==> config.mk <==
export PLATFORM = asap7
export DESIGN_NAME = mac_burst_scheduler_flat
export DESIGN_NICKNAME = d
export VERILOG_FILES = /design/src/rtl/mac_burst_scheduler_if.sv /design/src/rtl/mac_burst_scheduler.sv /design/src/flat_wrapper.sv
export SDC_FILE = /design/constraint.sdc
export NUM_CORES = 1
export LEC_CHECK = 0
export BUFFER_PORTS_ARGS = -buffer_cell BUFx4_ASAP7_75t_R
export CAP_MARGIN = 20
export CORE_AREA = 3 3 13.3 13.5
export CORNER = BC
export CTS_CLUSTER_DIAMETER = 15
export CTS_CLUSTER_SIZE = 24
export DETAILED_ROUTE_END_ITERATION = 8
export DIE_AREA = 0 0 16.3 16.5
export GPL_ROUTABILITY_DRIVEN = 0
export GPL_TIMING_DRIVEN = 0
export HOLD_SLACK_MARGIN = 12.0
export PLACE_DENSITY = 0.85
export SYNTH_ARGS = -nofsm -noshare
export SYNTH_HDL_FRONTEND = slang
export SYNTH_SLANG_ARGS = --single-unit
==> constraint.sdc <==
# times in ps, capacitances in fF
create_clock -name clk -period 740 [get_ports clk]
set_input_delay 37 -clock clk [delete_from_list [all_inputs] [get_ports clk]]
set_output_delay 37 -clock clk [all_outputs]
set_load 1 [all_outputs]
==> src/rtl/mac_burst_scheduler_if.sv <==
`default_nettype none
// +----------------------------------------------------------------------------+
// | Module      : mac_burst_scheduler_if                                        |
// | Description : Bundle of requester, result and MAC-side signals of the      |
// |               two-requester MAC burst scheduler.                           |
// | Revision    : 1.0 - initial release                                         |
// +----------------------------------------------------------------------------+
interface mac_burst_scheduler_if #(
  parameter int DW = 4,
  parameter int OW = 10
);
  // requester 0
  logic          r0_valid;
  logic [DW-1:0] r0_a;
  logic [DW-1:0] r0_b;
  logic          r0_last;
  logic          r0_ready;
  // requester 1
  logic          r1_valid;
  logic [DW-1:0] r1_a;
  logic [DW-1:0] r1_b;
  logic          r1_last;
  logic          r1_ready;
  // burst result
  logic          res_valid;
  logic          res_id;
  logic [OW-1:0] res_data;
  logic          res_err;
  // shared MAC datapath
  logic          mac_in_valid;
  logic [DW-1:0] mac_in1;
  logic [DW-1:0] mac_in2;
  logic          mac_out_valid;
  logic [OW-1:0] mac_out;
  // status
  logic          busy;

  // scheduler side
  modport slave (
    input  r0_valid, r0_a, r0_b, r0_last,
    input  r1_valid, r1_a, r1_b, r1_last,
    input  mac_out_valid, mac_out,
    output r0_ready, r1_ready,
    output res_valid, res_id, res_data, res_err,
    output mac_in_valid, mac_in1, mac_in2,
    output busy
  );

  // environment side: requesters, result consumer and MAC
  modport master (
    output r0_valid, r0_a, r0_b, r0_last,
    output r1_valid, r1_a, r1_b, r1_last,
    output mac_out_valid, mac_out,
    input  r0_ready, r1_ready,
    input  res_valid, res_id, res_data, res_err,
    input  mac_in_valid, mac_in1, mac_in2,
    input  busy
  );
endinterface
`default_nettype wire

==> src/rtl/mac_burst_scheduler.sv <==
`default_nettype none
// +----------------------------------------------------------------------------+
// | Module      : mac_burst_scheduler                                           |
// | Description : Round-robin arbiter that feeds operand bursts from two       |
// |               requesters into one never-clearing accumulating MAC and      |
// |               returns each burst's dot product as (final acc - base).      |
// | Revision    : 1.0 - initial release                                         |
// +----------------------------------------------------------------------------+
module mac_burst_scheduler #(
  parameter int DW      = 4,
  parameter int OW      = 10,
  parameter int TIMEOUT = 64
) (
  input  logic                  clk,
  input  logic                  rst_n,
  mac_burst_scheduler_if.slave  bus
);

  localparam int CW = $clog2(TIMEOUT + 1);

  typedef enum logic [2:0] {
    S_IDLE  = 3'd0,
    S_ISSUE = 3'd1,
    S_WAIT  = 3'd2,
    S_DRAIN = 3'd3,
    S_DONE  = 3'd4
  } state_t;

  state_t          state_q;
  logic            grant_q;      // requester owning the current burst
  logic            prio_q;       // 0: r0 favoured on a tie, 1: r1 favoured
  logic            last_q;       // pair in flight is the last of its burst
  logic            err_q;        // current burst has timed out
  logic [CW-1:0]   cnt_q;        // cycles spent waiting for the MAC
  logic [OW-1:0]   base_q;       // accumulator value when the burst started
  logic [OW-1:0]   cap_q;        // accumulator value after the latest pair
  logic [OW-1:0]   acc_seen_q;   // most recent accumulator value reported
  logic            mac_in_valid_q;
  logic [DW-1:0]   mac_in1_q;
  logic [DW-1:0]   mac_in2_q;
  logic            res_valid_q;
  logic            res_id_q;
  logic [OW-1:0]   res_data_q;
  logic            res_err_q;

  logic            open_win;
  logic            sel_valid;
  logic [DW-1:0]   sel_a;
  logic [DW-1:0]   sel_b;
  logic            sel_last;
  logic            timeout_hit;

  // Only the granted requester sees ready, and only while pairs are wanted.
  assign open_win      = (state_q == S_ISSUE) || (state_q == S_DRAIN);
  assign bus.r0_ready  = open_win && !grant_q;
  assign bus.r1_ready  = open_win &&  grant_q;

  assign sel_valid     = grant_q ? bus.r1_valid : bus.r0_valid;
  assign sel_a         = grant_q ? bus.r1_a     : bus.r0_a;
  assign sel_b         = grant_q ? bus.r1_b     : bus.r0_b;
  assign sel_last      = grant_q ? bus.r1_last  : bus.r0_last;

  // The TIMEOUT-th consecutive WAIT cycle without a MAC response aborts.
  assign timeout_hit   = (cnt_q == CW'(TIMEOUT - 1));

  assign bus.mac_in_valid = mac_in_valid_q;
  assign bus.mac_in1      = mac_in1_q;
  assign bus.mac_in2      = mac_in2_q;
  assign bus.res_valid    = res_valid_q;
  assign bus.res_id       = res_id_q;
  assign bus.res_data     = res_data_q;
  assign bus.res_err      = res_err_q;
  assign bus.busy         = (state_q != S_IDLE);

  // Track the MAC accumulator whenever it reports, regardless of state.
  always_ff @(posedge clk or negedge rst_n) begin
    if (!rst_n) begin
      acc_seen_q <= '0;
    end else if (bus.mac_out_valid) begin
      acc_seen_q <= bus.mac_out;
    end
  end

  // Burst scheduler FSM; result fields are loaded on the transition into
  // DONE so the strobe is visible while DONE is the current state.
  always_ff @(posedge clk or negedge rst_n) begin
    if (!rst_n) begin
      state_q        <= S_IDLE;
      grant_q        <= 1'b0;
      prio_q         <= 1'b0;
      last_q         <= 1'b0;
      err_q          <= 1'b0;
      cnt_q          <= '0;
      base_q         <= '0;
      cap_q          <= '0;
      mac_in_valid_q <= 1'b0;
      mac_in1_q      <= '0;
      mac_in2_q      <= '0;
      res_valid_q    <= 1'b0;
      res_id_q       <= 1'b0;
      res_data_q     <= '0;
      res_err_q      <= 1'b0;
    end else begin
      mac_in_valid_q <= 1'b0;
      mac_in1_q      <= '0;
      mac_in2_q      <= '0;
      res_valid_q    <= 1'b0;

      case (state_q)
        S_IDLE: begin
          if (bus.r0_valid || bus.r1_valid) begin
            grant_q <= !(bus.r0_valid && (!prio_q || !bus.r1_valid));
            base_q  <= acc_seen_q;
            // an abort before any MAC response then reports a zero sum
            cap_q   <= acc_seen_q;
            err_q   <= 1'b0;
            state_q <= S_ISSUE;
          end
        end

        S_ISSUE: begin
          if (sel_valid) begin
            mac_in_valid_q <= 1'b1;
            mac_in1_q      <= sel_a;
            mac_in2_q      <= sel_b;
            last_q         <= sel_last;
            cnt_q          <= '0;
            state_q        <= S_WAIT;
          end
        end

        S_WAIT: begin
          if (bus.mac_out_valid) begin
            cap_q <= bus.mac_out;
            if (last_q) begin
              res_valid_q <= 1'b1;
              res_id_q    <= grant_q;
              res_data_q  <= bus.mac_out - base_q;
              res_err_q   <= err_q;
              state_q     <= S_DONE;
            end else begin
              state_q     <= S_ISSUE;
            end
          end else if (timeout_hit) begin
            err_q <= 1'b1;
            if (last_q) begin
              res_valid_q <= 1'b1;
              res_id_q    <= grant_q;
              res_data_q  <= cap_q - base_q;
              res_err_q   <= 1'b1;
              state_q     <= S_DONE;
            end else begin
              state_q     <= S_DRAIN;
            end
          end else begin
            cnt_q <= cnt_q + 1'b1;
          end
        end

        S_DRAIN: begin
          // swallow the rest of the aborted burst without touching the MAC
          if (sel_valid && sel_last) begin
            res_valid_q <= 1'b1;
            res_id_q    <= grant_q;
            res_data_q  <= cap_q - base_q;
            res_err_q   <= err_q;
            state_q     <= S_DONE;
          end
        end

        S_DONE: begin
          err_q   <= 1'b0;
          prio_q  <= ~grant_q;
          state_q <= S_IDLE;
        end

        default: begin
          state_q <= S_IDLE;
        end
      endcase
    end
  end

endmodule
`default_nettype wire

==> src/flat_wrapper.sv <==
// flat-port wrapper written by rule: the top's interface ports become plain ports
module mac_burst_scheduler_flat 
#(
  parameter int DW      = 4,
  parameter int OW      = 10,
  parameter int TIMEOUT = 64
)
  (clk, rst_n, bus_r0_valid, bus_r0_a, bus_r0_b, bus_r0_last, bus_r1_valid, bus_r1_a, bus_r1_b, bus_r1_last, bus_mac_out_valid, bus_mac_out, bus_r0_ready, bus_r1_ready, bus_res_valid, bus_res_id, bus_res_data, bus_res_err, bus_mac_in_valid, bus_mac_in1, bus_mac_in2, bus_busy);
  mac_burst_scheduler_if #(.DW(DW), .OW(OW)) bus_i ();
  input  logic clk;
  input  logic rst_n;
  input wire logic [$bits(bus_i.r0_valid)-1:0] bus_r0_valid;
  input wire logic [$bits(bus_i.r0_a)-1:0] bus_r0_a;
  input wire logic [$bits(bus_i.r0_b)-1:0] bus_r0_b;
  input wire logic [$bits(bus_i.r0_last)-1:0] bus_r0_last;
  input wire logic [$bits(bus_i.r1_valid)-1:0] bus_r1_valid;
  input wire logic [$bits(bus_i.r1_a)-1:0] bus_r1_a;
  input wire logic [$bits(bus_i.r1_b)-1:0] bus_r1_b;
  input wire logic [$bits(bus_i.r1_last)-1:0] bus_r1_last;
  input wire logic [$bits(bus_i.mac_out_valid)-1:0] bus_mac_out_valid;
  input wire logic [$bits(bus_i.mac_out)-1:0] bus_mac_out;
  output wire logic [$bits(bus_i.r0_ready)-1:0] bus_r0_ready;
  output wire logic [$bits(bus_i.r1_ready)-1:0] bus_r1_ready;
  output wire logic [$bits(bus_i.res_valid)-1:0] bus_res_valid;
  output wire logic [$bits(bus_i.res_id)-1:0] bus_res_id;
  output wire logic [$bits(bus_i.res_data)-1:0] bus_res_data;
  output wire logic [$bits(bus_i.res_err)-1:0] bus_res_err;
  output wire logic [$bits(bus_i.mac_in_valid)-1:0] bus_mac_in_valid;
  output wire logic [$bits(bus_i.mac_in1)-1:0] bus_mac_in1;
  output wire logic [$bits(bus_i.mac_in2)-1:0] bus_mac_in2;
  output wire logic [$bits(bus_i.busy)-1:0] bus_busy;
  assign bus_i.r0_valid = bus_r0_valid;
  assign bus_i.r0_a = bus_r0_a;
  assign bus_i.r0_b = bus_r0_b;
  assign bus_i.r0_last = bus_r0_last;
  assign bus_i.r1_valid = bus_r1_valid;
  assign bus_i.r1_a = bus_r1_a;
  assign bus_i.r1_b = bus_r1_b;
  assign bus_i.r1_last = bus_r1_last;
  assign bus_i.mac_out_valid = bus_mac_out_valid;
  assign bus_i.mac_out = bus_mac_out;
  assign bus_r0_ready = bus_i.r0_ready;
  assign bus_r1_ready = bus_i.r1_ready;
  assign bus_res_valid = bus_i.res_valid;
  assign bus_res_id = bus_i.res_id;
  assign bus_res_data = bus_i.res_data;
  assign bus_res_err = bus_i.res_err;
  assign bus_mac_in_valid = bus_i.mac_in_valid;
  assign bus_mac_in1 = bus_i.mac_in1;
  assign bus_mac_in2 = bus_i.mac_in2;
  assign bus_busy = bus_i.busy;
  mac_burst_scheduler #(.DW(DW), .OW(OW), .TIMEOUT(TIMEOUT)) u_core (.clk(clk), .rst_n(rst_n), .bus(bus_i));
endmodule
; ---- Word level (Yosys, flattened, before mapping)
; Cells that the tools add are included.
; W data, S select, Z words.
[totals]
out_inout_bits = 25
word_cells = 110
in_bits = 33
regBits = 66
[classes]
add_sub_neg = 3
n_reduce_logical = 25
n_mux = 51
n_eq_ne = 14
bitwise_logic = 1
[op_table]
columns = operator, count
row1 = $mux W10, 7
row2 = $pmux W10 S2, 2
row3 = $mux W4, 6
row4 = $mux W3, 7
row5 = $mux W7, 3
row6 = $mux W1, 20
row7 = $sub A10 B10 Y10, 2
row8 = $reduce_and A4 Y1, 4
row9 = $pmux W7 S2, 1
row10 = $pmux W3 S4, 1
row11 = $ne A2 B1 Y1 const B, 4
row12 = $ne A2 B2 Y1 const B, 4
row13 = $add A7 B1 Y7 const B, 1
row14 = $eq A7 B6 Y1 const B, 1
row15 = $eq A3 B2 Y1 const B, 2
row16 = $pmux W1 S2, 3
row17 = $reduce_and A3 Y1, 2
row18 = $reduce_bool A2 Y1, 3
row19 = $reduce_bool A3 Y1, 2
row20 = $logic_and A1 B1 Y1, 4
row21 = $logic_not A1 Y1, 4
row22 = $reduce_and A2 Y1, 2
row23 = $eq A3 B1 Y1 const B, 1
row24 = $eq A3 B3 Y1 const B, 1
row25 = 5 further kinds, 7

; ---- Logic depth before layout (Yosys ltp)
; Gate-level depths: netlist (run 1).
[logic_depth]
ltp_word = 5
depth_mapped = 9
depth_no_buf = 9

; ---- Least setup slack after synthesis (run 1)
; No wires, ideal clock.
[synth_timing]
path_type = register to register
from = register u_core.base_q[1]
to = register u_core.res_data_q[8] (netlist: u_core.bus.res_data[8])
slack_ps = 490.9
period_less_slack_ps = 249.1
arrival_ps = 234.4
t_required_ps = 725.3
setup_ps = 14.7
path_buffers = 0
stages_incl_launch_ff = 10
cell_sequence = DFFASRHQNx1 > INVx1 > FAx1 > MAJx2 > OA211x2 > OA211x2 > NOR2x1 > AND3x1 > OA33x2 > AO21x1
[synth_via]
elab_chain_len = 5
word_cells_on_any_way = 8
cone_classes = 2 x add/sub / 6 x mux
[synth_rtl]
columns = element, line_no
row1 = start: declaration, mac_burst_scheduler.sv:35  ; logic [OW-1:0] base_q;
row2 = start signal: assignment, mac_burst_scheduler.sv:113  ; base_q <= acc_seen_q;
row3 = $sub A10 B10 Y10, "mac_burst_scheduler.sv:149, mac_burst_scheduler.sv:165"
row4 = $mux W10, mac_burst_scheduler.sv:146  ; if (last_q) begin
row5 = $mux W10, mac_burst_scheduler.sv:144  ; end else if (timeout_hit) begin
row6 = $mux W10, mac_burst_scheduler.sv:133  ; if (bus.mac_out_valid) begin
row7 = $pmux W10 S2 (*), mac_burst_scheduler.sv:109  ; case (state_q)
row8 = end signal: assignment, mac_burst_scheduler.sv:138  ; res_data_q <= bus.mac_out - base_q;
row9 = end signal: assignment, mac_burst_scheduler.sv:149  ; res_data_q <= cap_q - base_q;
row10 = end signal: assignment, mac_burst_scheduler.sv:165  ; res_data_q <= cap_q - base_q;
row11 = end: declaration, mac_burst_scheduler.sv:43  ; logic [OW-1:0] res_data_q;
; Mark *: on every way between the ends. The rest lies on a longest branch, timed or not. The select of a mux whose other input is x is not followed.
; A chain may end at the register's enable or synchronous reset.

; ---- Final worst setup path (run 1)
; Same ends and word-level chain as after synthesis.

==> flow_summary_export.csv, run 1 <==
group,metric,value,unit
synth,ys_seq_area_share,38.4,%
routing,remaining_drc_errors,0,
timing,relSlewSlack,54.1,%
global_routing,track_usage,6.11,%
routing,vias_per_cell,6.90,
timing,tns,0,ps
clock_tree,root_buffer,"BUFx2",
power,powerDensity,12600,mW/mm²
timing,hold_slack,17.3,ps
global_routing,grt_pass1_vias,4335,
job,cap_violations,0,
cells_and_area,area_growth,19.8,%
cells_and_area,final_cells,697,
worst_setup_path,endpoint_kind,"flip-flop",
clock_tree,clk_latency,46,ps
floorplanning,die-height,16.5,µm
synth,synth_commonest_cells,"DFFASRHQNx1, INVx1, AO21x1",
floorplanning,die_x,16.3,µm
synth,ys_warn_count,1,
routing,first_pass_iters,4,
timing,maxSlewViolCount,0,
power,intPower,0.000600,W
synth,synth_cell_types,41,
worst_setup_path,cp-start-kind,"flip-flop",
place,port_buffers,52,
worst_setup_path,path_class,"reg2reg",
status,status,"completed",
global_routing,grt_pass1_wl,2.14,mm
routing,drt_iter0_markers,121,
cells_and_area,diodes,0,
routing,wl_m4,140,µm
power,p_seq_share,25.2,%
power,leakage,42.8,nW
clock_tree,htree_levels,3,
synth,post_synth_main_area_contributors,"DFFASRHQNx1, AO21x1, AND2x2, AOI21x1, OA211x2",
global_routing,grt_max_degree,67,
synth,ys.flop_type,"DFFASRHQNx1",
floorplanning,ioPinCount,58,
routing,dr_wl_m3,669,µm
timing,skew,3.35,ps
timing,hold_viol_final,0,
power,power.share.clock,9.3,%
routing,topRoutingLayerUsed,"M5",
global_routing,grt_overflow,0,
worst_setup_path,critPathMaxFanout,5,
routing,vias,4811,
clock_tree,cts-buffers-inserted,9,
timing,rsz0062_at_grt,"no",
synth,synth_area,65.1,µm²
clock_tree,path_clk_slew,24,ps
power,swShare,38.9,%
timing,fin_ws,472,ps
worst_setup_path,worstPathRequired,773,ps
hold_path,min_path_type,"in2reg",
power,max-vdd-ir-drop,4.15,mV
power,p_sw,0.000383,W
floorplanning,dieArea,269,µm²
synth,ys_ff_latch,66,
place,dp.cells,669,
synth,syn_avg_cell_area,0.137,µm²
power,power_frac_comb,65.5,%
place,dp_slack,479,ps
floorplanning,rows,38,
synth,yosysTopAreaCell,"DFFASRHQNx1",
clock_tree,cts_tree,"built",
synth,async_reset_ff_share,100,%
synth,synth_top_area_share,38.4,%
routing,routedWlPerCell,1.96,µm
routing,drt-m2-wl,474,µm
place,hpwlAfterDp,1.07,mm
timing,setup_viol,0,
timing,max_freq,3.74,GHz
timing,worst-slew-pin-transition,147,ps
timing,min_period_over_period,36.1,%
clock_tree,clk_path_buf_depth,2,
synth,yosysMostFrequentCell,"DFFASRHQNx1",
cells_and_area,drive_gt1_share,40.7,%
routing,routed_wl,1.37,mm
synth,syn_inst,476,
worst_setup_path,arrival,301,ps
cells_and_area,layout.nets,653,
floorplanning,core,105,µm²
clock_tree,cts.sinks,66,
clock_tree,cts_setup_buffers,0,
routing,ant_nets,0,
floorplanning,initial_core_util,61.9,%
timing,period_needed,268,ps
==> final timing paths <==
check,startpoint,end,slack [ps],cells after the start
max,u_core.base_q[1],u_core.bus.res_data[8],472,9
min,bus_r1_b[1],u_core.bus.mac_in2[1],17,3
max reg2reg,u_core.base_q[1],u_core.bus.res_data[8],472,9
min reg2reg,u_core.bus.res_data[9],u_core.bus.res_data[9],39,1
max in group asynchronous,rst_n,u_core.acc_seen_q[6],671,3
min in group asynchronous,rst_n,u_core.bus.mac_in1[3],21,3
==> per-layer routing <==
layer	global-route usage (%)	vias up
M7	0	-
M6	0	0
M5	2.76	0
M4	1.19	54
M3	12.2	300
M2	13.5	2630
M1	-	1827
==> state kept, by name (all words and copies together), names as in the netlist, 3 cells and up <==
signal	cells
u_core.state_q	3
u_core.base_q	10
u_core.bus.mac_in1	4
u_core.bus.mac_in2	4
u_core.acc_seen_q	10
u_core.cnt_q	7
u_core.cap_q	10
u_core.bus.res_data	10
==> final cells by class <==
type                            instances  area, µm²
Clock buffer                           13       1.41
Multi-Input combinational cell        328       35.3
Tie cell                               66       2.89
Tap cell                               76       2.22
Sequential cell                        66       25.0
Clock inverter                          1     0.0875
Inverter                               53       2.36
Timing Repair Buffer                   66       6.33
Fill cell                             560       27.3
Buffer                                 28       2.42
==> through the flow <==
stage	total power (W)	instance area, µm²	util [%]
global route	0.00102	78.0	74.1
detailed placement	0.000892	75.5	71.7
CTS	0.000983	77.7	73.8
floorplan	0.000797	68.0	-
finish	0.000983	78.0	74.1
global placement	0.000882	75.5	71.7
==> critical path, stage by stage (launching register included) <==
cell,delay [ps]
DFFASRHQNx1,53
INVx1,27
FAx1,28
MAJx2,29
OA211x2,26
OA211x2,25
NOR2x1,14
AND3x1,19
OA33x2,20
AO21x1,13
==> repair_timing <==
item                      CTS  global route
hold endpoints to repair   18             6
hold buffers               10             4
resized for setup           0             0
==> cells by family after synthesis <==
family	synth area share, %
AO/OA/AOI/OAI	25.0
AND/OR/NAND/NOR	21.2
buffers and inverters	7.34
flip-flops	38.4
XOR/XNOR	6.16
adder cells (fa/ha/maj)	1.84
other	0.0672
==> power groups by stage <==
stage	Sequential, W	Combinational [W]	Clock, W
after floorplan	0.000245	0.000551	0
after CTS	0.000247	0.000644	0.0000918
after global routing	0.000251	0.000671	0.0000960
final	0.000248	0.000644	0.0000910
after global placement	0.000250	0.000632	0
after detailed placement	0.000252	0.000641	0
==> placed cells by master, fill, tap and decap left out, drive strengths merged, types with 11 or more instances in the layout <==
cell type	instances
AND3	13
NAND2	26
AOI21	24
BUF	107
OA211	23
TIEHI	66
OA21	19
XNOR2	16
NOR2	21
AO21	52
AND2	52
DFFASRHQN	66
OR3	11
INV	54
Power figures use the tool's default switching activity.
==> inputs of run 2 (changes only) <==
Settings changed: ABC_AREA set to 1, CORE_AREA 3 3 13.3 13.5 to 3 3 14.2 14.4, DIE_AREA 0 0 16.3 16.5 to 0 0 17.2 17.4, PLACE_DENSITY 0.85 to 0.78.
Clock period 740 ps to 245 ps, I/O delays scaled along.
==> run 2 against run 1 <==
Utilization is 5.9 points lower; sequential share of layout area is 2.3 points lower; critical path depth is the same; sequential power grew to 2.8 times the previous value; clock power rose to 3.4 times the previous value; synthesized cell count up 8.2%; wire length decreased by 1.3%; critical path type unchanged; highest routed layer unchanged.
==> flow_summary_export.csv, run 2 <==
group,metric,value,unit
place,hpwlAfterDp,1.06,mm
hold_path,min_path_type,"in2reg",
clock_tree,cts_tree,"built",
power,p_seq_share,23.0,%
floorplanning,dieArea,299,µm²
cells_and_area,final_util,68.2,%
timing,setup_viol,0,
cells_and_area,diodes,0,
routing,ant_nets,0,
routing,vias_per_cell,5.96,
clock_tree,clk_latency,48,ps
power,leakage,43.2,nW
timing,worst-slew-pin-transition,228,ps
synth,ys_seq_area_share,38.0,%
synth,yosysTopAreaCell,"DFFASRHQNx1",
cells_and_area,area_growth,27.3,%
routing,first_pass_iters,3,
cells_and_area,layout_common_cells,"INVx1, BUFx2, NOR2x1",
cells_and_area,layout.nets,752,
cells_and_area,finalInstanceArea,83.9,µm²
power,power.share.clock,10.2,%
timing,hold_viol_final,0,
clock_tree,cts.sinks,66,
routing,routed_wl,1.35,mm
place,dp.cells,718,
timing,relSlewSlack,28.9,%
routing,wl_m4,129,µm
clock_tree,root_buffer,"BUFx4",
clock_tree,path_clk_slew,17,ps
synth,ys.flop_type,"DFFASRHQNx1",
routing,drt-m2-wl,495,µm
timing,min_period_over_period,94.2,%
synth,post_synth_main_area_contributors,"DFFASRHQNx1, NOR2x1, AO21x1, NAND2x1, OAI21x1",
synth,yosysMostFrequentCell,"INVx1",
floorplanning,die-height,17.4,µm
power,swShare,44.7,%
power,max-vdd-ir-drop,18.0,mV
timing,tns,0,ps
clock_tree,htree_levels,3,
global_routing,grt_pass1_wl,2.18,mm
status,status,"completed",
worst_setup_path,critPathMaxFanout,9,
power,intPower,0.00170,W
routing,remaining_drc_errors,0,
synth,syn_avg_cell_area,0.128,µm²
power,powerDensity,36500,mW/mm²
synth,synth_cell_types,38,
routing,dr_wl_m3,642,µm
timing,rsz0062_at_grt,"no",
floorplanning,die_x,17.2,µm
synth,synth_area,65.9,µm²
routing,routedWlPerCell,1.68,µm
timing,skew,3.54,ps
cells_and_area,drive_gt1_share,34.2,%
worst_setup_path,path_class,"reg2reg",
worst_setup_path,worstPathRequired,280,ps
timing,maxSlewViolCount,0,
clock_tree,cts-buffers-inserted,9,
synth,async_reset_ff_share,100,%
routing,drt_iter0_markers,93,
worst_setup_path,endpoint_kind,"flip-flop",
power,power_frac_comb,66.8,%
timing,max_freq,4.33,GHz
place,placed_area,76.9,µm²
power,power.total,0.00307,W
global_routing,grt_overflow,0,
floorplanning,rows,41,
clock_tree,clk_path_buf_depth,2,
synth,synth_top_area_share,38.0,%
floorplanning,ioPinCount,58,
floorplanning,core,123,µm²
timing,period_needed,231,ps
power,p_sw,0.00137,W
synth,ys_warn_count,1,
job,cap_violations,0,
worst_setup_path,arrival,265,ps
synth,syn_inst,515,
routing,vias,4791,
floorplanning,initial_core_util,53.5,%
place,port_buffers,56,
worst_setup_path,cp-start-kind,"flip-flop",
global_routing,grt_pass1_vias,4607,
global_routing,track_usage,5.52,%
cells_and_area,final_cells,804,
synth,synth_commonest_cells,"INVx1, NOR2x1, AO21x1",
synth,ys_ff_latch,66,
global_routing,grt_max_degree,67,
[run 2: logic make-up after synthesis]
group           count (synthesis)  share of synthesized area (%)
simple gates                  172                           24.2
compound gates                140                           21.9
buf+inv                       106                           8.67
flops                          66                           38.0
xor+xnor                       23                           5.60
fa+ha+maj                       7                           1.62
other cells                     1                         0.0664
[run 2: metrics by stage]
step | setup WS, ps | hold slack (ps)
3_5_place_dp | -1.11 | 34.2
5_1_grt | 6.14 | 12.6
2_1_floorplan | 23.0 | -4.65
4_1_cts | 1.32 | 12.1
6_report | 14.1 | 13.9
3_3_place_gp | 0.838 | 34.2
[run 2: worst paths after layout]
check	from	end	slack [ps]	depth (start not counted)
min reg2reg	u_core.bus.res_id	u_core.bus.res_id	38	1
max	u_core.state_q[0]	u_core.bus.res_data[2]	14	9
min in group asynchronous	rst_n	u_core.bus.res_data[7]	31	3
min	bus_r0_valid	u_core.grant_q	14	5
max reg2reg	u_core.state_q[0]	u_core.bus.res_data[2]	14	9
max in group asynchronous	rst_n	u_core.last_q	162	3
[run 2: area by class of cell]
| class | instances | area (µm²) |
|---|---|---|
| Sequential cell | 66 | 25.0 |
| Clock buffer | 11 | 1.33 |
| Inverter | 86 | 3.91 |
| Fill cell | 654 | 39.2 |
| Buffer | 20 | 1.82 |
| Tap cell | 82 | 2.39 |
| Tie cell | 66 | 2.89 |
| Multi-Input combinational cell | 342 | 35.2 |
| Timing Repair Buffer | 126 | 10.9 |
| Clock inverter | 5 | 0.437 |
[run 2: critical path: stages, from the launching register on]
cell and delay (ps):
DFFASRHQNx1 41, BUFx2 24, INVx1 25, NAND2x1 23, NAND2x1 19, INVx1 32, OA21x2 21, AO22x1 17
NAND2x1 8, OAI21x1 6
[run 2: what timing repair did]
action / 4_1_cts / 5_1_grt
pin swaps: 1 / 0
hold buffers: 65 / 0
setup endpoints to repair: 6 / 6
resized for setup: 0 / 2
setup buffers: 2 / 3
endpoints found under the hold margin: 100 / 0
[run 2: power groups by stage]
| stage | clock (W) | combinational [W] | sequential, W |
|---|---|---|---|
| 2_1_floorplan | 0 | 0.00170 | 0.000699 |
| 3_3_place_gp | 0 | 0.00196 | 0.000711 |
| 3_5_place_dp | 0 | 0.00198 | 0.000716 |
| 4_1_cts | 0.000315 | 0.00205 | 0.000706 |
| 5_1_grt | 0.000327 | 0.00215 | 0.000717 |
| 6_report | 0.000312 | 0.00205 | 0.000706 |
[run 2: routing by layer]
| metal | track usage [%] | part of all wire (%) | vias to the layer above |
|---|---|---|---|
| M4 | 1.38 | 9.6 | 47 |
| M3 | 10.9 | 48 | 245 |
| M5 | 2.56 | 5.9 | 0 |
| M2 | 12.1 | 37 | 2551 |
| M1 | - | - | 1948 |
| M6 | 0 | 0 | 0 |
| M7 | 0 | 0 | - |
==> inputs of run 3 (changes only) <==
--- a/config.mk
+++ b/config.mk
@@ -9,10 +9,10 @@
 export BUFFER_PORTS_ARGS = -buffer_cell BUFx4_ASAP7_75t_R
 export CAP_MARGIN = 20
-export CORE_AREA = 3 3 14.2 14.4
+export CORE_AREA = 2.5 2.5 13.7 13.9
 export CORNER = BC
 export CTS_CLUSTER_DIAMETER = 15
 export CTS_CLUSTER_SIZE = 24
 export DETAILED_ROUTE_END_ITERATION = 8
-export DIE_AREA = 0 0 17.2 17.4
+export DIE_AREA = 0 0 16.2 16.4
 export GPL_ROUTABILITY_DRIVEN = 0
 export GPL_TIMING_DRIVEN = 0
==> constraint.sdc (replaced) <==
# times in ps, capacitances in fF
create_clock -name clk -period 245 [get_ports clk]
set_input_delay 0 -clock clk [delete_from_list [all_inputs] [get_ports clk]]
set_output_delay 0 -clock clk [all_outputs]
set_load 1 [all_outputs]
==> run 3 against run 2 <==
Die area shrank 11%; hold slack better by 0.28 ps; power rose by 0.95%; cell count rose by 2.5%; clock skew about the same; utilization is 1.1 points higher; largest power group unchanged.
==> flow_summary_export.csv, run 3 (synthesized netlist as in run 2, its figures left out) <==
group,metric,value,unit
worst_setup_path,arrival,280,ps
timing,min_period_over_period,96.9,%
status,status,"completed",
place,hpwlAfterDp,1.05,mm
clock_tree,path_clk_slew,18,ps
cells_and_area,diodes,0,
routing,routedWlPerCell,1.68,µm
timing,skew,3.55,ps
global_routing,grt_overflow,0,
worst_setup_path,crit_end,"u_core.bus.res_data[6]",
place,port_buffers,56,
routing,remaining_drc_errors,0,
global_routing,track_usage,6.50,%
cells_and_area,layout_common_cells,"BUFx2, INVx1, NOR2x1",
power,powerDensity,36300,mW/mm²
routing,drt_iter0_markers,123,
clock_tree,clk_path_buf_depth,2,
worst_setup_path,crit_family,"simple AND/OR/NAND/NOR gates",
job,cap_violations,0,
floorplanning,initial_core_util,53.5,%
clock_tree,clk_latency,47,ps
routing,first_pass_iters,4,
clock_tree,htree_levels,3,
timing,worst-slew-pin-transition,226,ps
worst_setup_path,path_cells,"INVx3, NOR2x2, AND3x4, INVx2, AOI21x1, NOR3x2, BUFx6f, NAND2x1, OAI21x1",
global_routing,grt_pass1_wl,2.29,mm
power,max-vdd-ir-drop,16.5,mV
worst_setup_path,worstPathRequired,288,ps
power,leakage,44.1,nW
worst_setup_path,r2r_cells,9,
global_routing,grt_max_degree,67,
hold_path,min_path_type,"in2reg",
floorplanning,rows,41,
floorplanning,ioPinCount,58,
worst_setup_path,reg2reg_from,"u_core.state_q[2]",
worst_setup_path,ff2ff_setup_slack,8,ps
routing,ant_nets,0,
clock_tree,root_buffer,"BUFx4",
timing,rsz0062_at_grt,"no",
cells_and_area,layout.nets,772,
worst_setup_path,path_depth,9,
timing,setup_viol,0,
worst_setup_path,cp_slowest_stage_delay,61,ps
timing,hold_viol_final,0,
timing,fin_ws,7.65,ps
clock_tree,cts.sinks,66,
timing,maxSlewViolCount,0,
floorplanning,die-height,16.4,µm
clock_tree,cts_tree,"built",
routing,routed_wl,1.38,mm
floorplanning,dieArea,266,µm²
routing,vias_per_cell,5.97,
worst_setup_path,path_class,"reg2reg",
worst_setup_path,slowest_stage,"DFFASRHQNx1",
worst_setup_path,setup.worst_path.start,"u_core.state_q[2]",
clock_tree,cts-buffers-inserted,9,
place,dp_slack,0.617,ps
global_routing,grt_pass1_vias,4787,
floorplanning,die_x,16.2,µm
cells_and_area,layout_commonest_cell,"BUFx2",
worst_setup_path,reg2reg_to,"u_core.bus.res_data[6]",
worst_setup_path,path_buf_inv,3,
routing,vias,4919,
worst_setup_path,endpoint_kind,"flip-flop",
worst_setup_path,cp-start-kind,"flip-flop",
timing,tns,0,ps
worst_setup_path,critPathMaxFanout,7,
cells_and_area,area_growth,29.5,%
cells_and_area,nFillCells,638,
cells_and_area,drive_gt1_share,36.0,%
timing,max_freq,4.21,GHz
timing,period_needed,237,ps
floorplanning,core,123,µm²
timing,relSlewSlack,29.5,%
-- run 3: changes by cell type in the layout (fill, tap and decap cells not counted) --
cell and change:
BUFx6f +1, BUFx3 -4, BUFx12 -1, BUFx2 +23
BUFx8 +1
-- run 3: per-stage QoR --
step                hold WS (ps)  power (W)  cells  utilization, %  instance area (µm²)
finish                      14.2    0.00309    824            69.3                 85.3
CTS                         13.3    0.00310    824            69.2                 85.3
floorplan                  -16.9    0.00240    580               -                 68.7
global placement            21.9    0.00267    718            62.4                 76.9
global route                14.2    0.00322    824            69.3                 85.3
detailed placement          22.0    0.00271    718            62.4                 76.9
-- run 3: how the worst min path moves through the flow --
| stage | from | to | slack [ps] | cells past startpoint |
|---|---|---|---|---|
| final | bus_r0_valid | u_core.grant_q | 14 | 6 |
| after global routing | bus_r0_valid | u_core.grant_q | 14 | 6 |
| after CTS | bus_r0_valid | u_core.grant_q | 13 | 6 |
| after detailed placement | bus_mac_out[9] | u_core.acc_seen_q[9] | 22 | 2 |
| after global placement | bus_mac_out[9] | u_core.acc_seen_q[9] | 22 | 2 |
| after floorplan | rst_n | u_core.acc_seen_q[0] | -17 | 0 |
-- run 3: cell type report --
cell class / instances / area (µm²) / area share (%)
inverters: 86 / 3.91 / 4.58
clock buffers: 11 / 1.27 / 1.49
multi-input cells: 342 / 35.2 / 41.2
tie cells: 66 / 2.89 / 3.38
plain buffers: 20 / 1.82 / 2.14
flip-flops and latches: 66 / 25.0 / 29.3
repair buffers: 146 / 12.4 / 14.6
well taps: 82 / 2.39 / 2.80
clock inverters: 5 / 0.437 / 0.513
-- run 3: tightest hold or removal path: cells and delay by family --
kind | cells | cell delay [ps]
simple gates | 1 | 5
compound gates | 1 | 17
buf+inv | 4 | 52
-- run 3: per-layer routing --
| layer | vias up | GRT usage, % | routed length [µm] |
|---|---|---|---|
| M5 | 0 | 2.23 | 62 |
| M1 | 1988 | - | - |
| M6 | 0 | 0 | 0 |
| M2 | 2646 | 13.9 | 496 |
| M7 | - | 0 | 0 |
| M4 | 47 | 1.78 | 134 |
| M3 | 238 | 13.6 | 690 |
-- run 3: timing repair --
| action | in CTS | in global routing |
|---|---|---|
| hold buffers | 88 | 0 |
| pin swaps | 1 | 0 |
| setup endpoints to repair | 6 | 6 |
| setup buffers | 2 | 0 |
| hold endpoints to repair | 108 | 0 |
| gates resized for setup | 0 | 2 |
-- run 3: power by group --
group / switching (W) / internal, W / total [W]
Sequential: 0.000133 / 0.000572 / 0.000705
Combinational: 0.00109 / 0.000999 / 0.00209
Clock: 0.000162 / 0.000137 / 0.000299
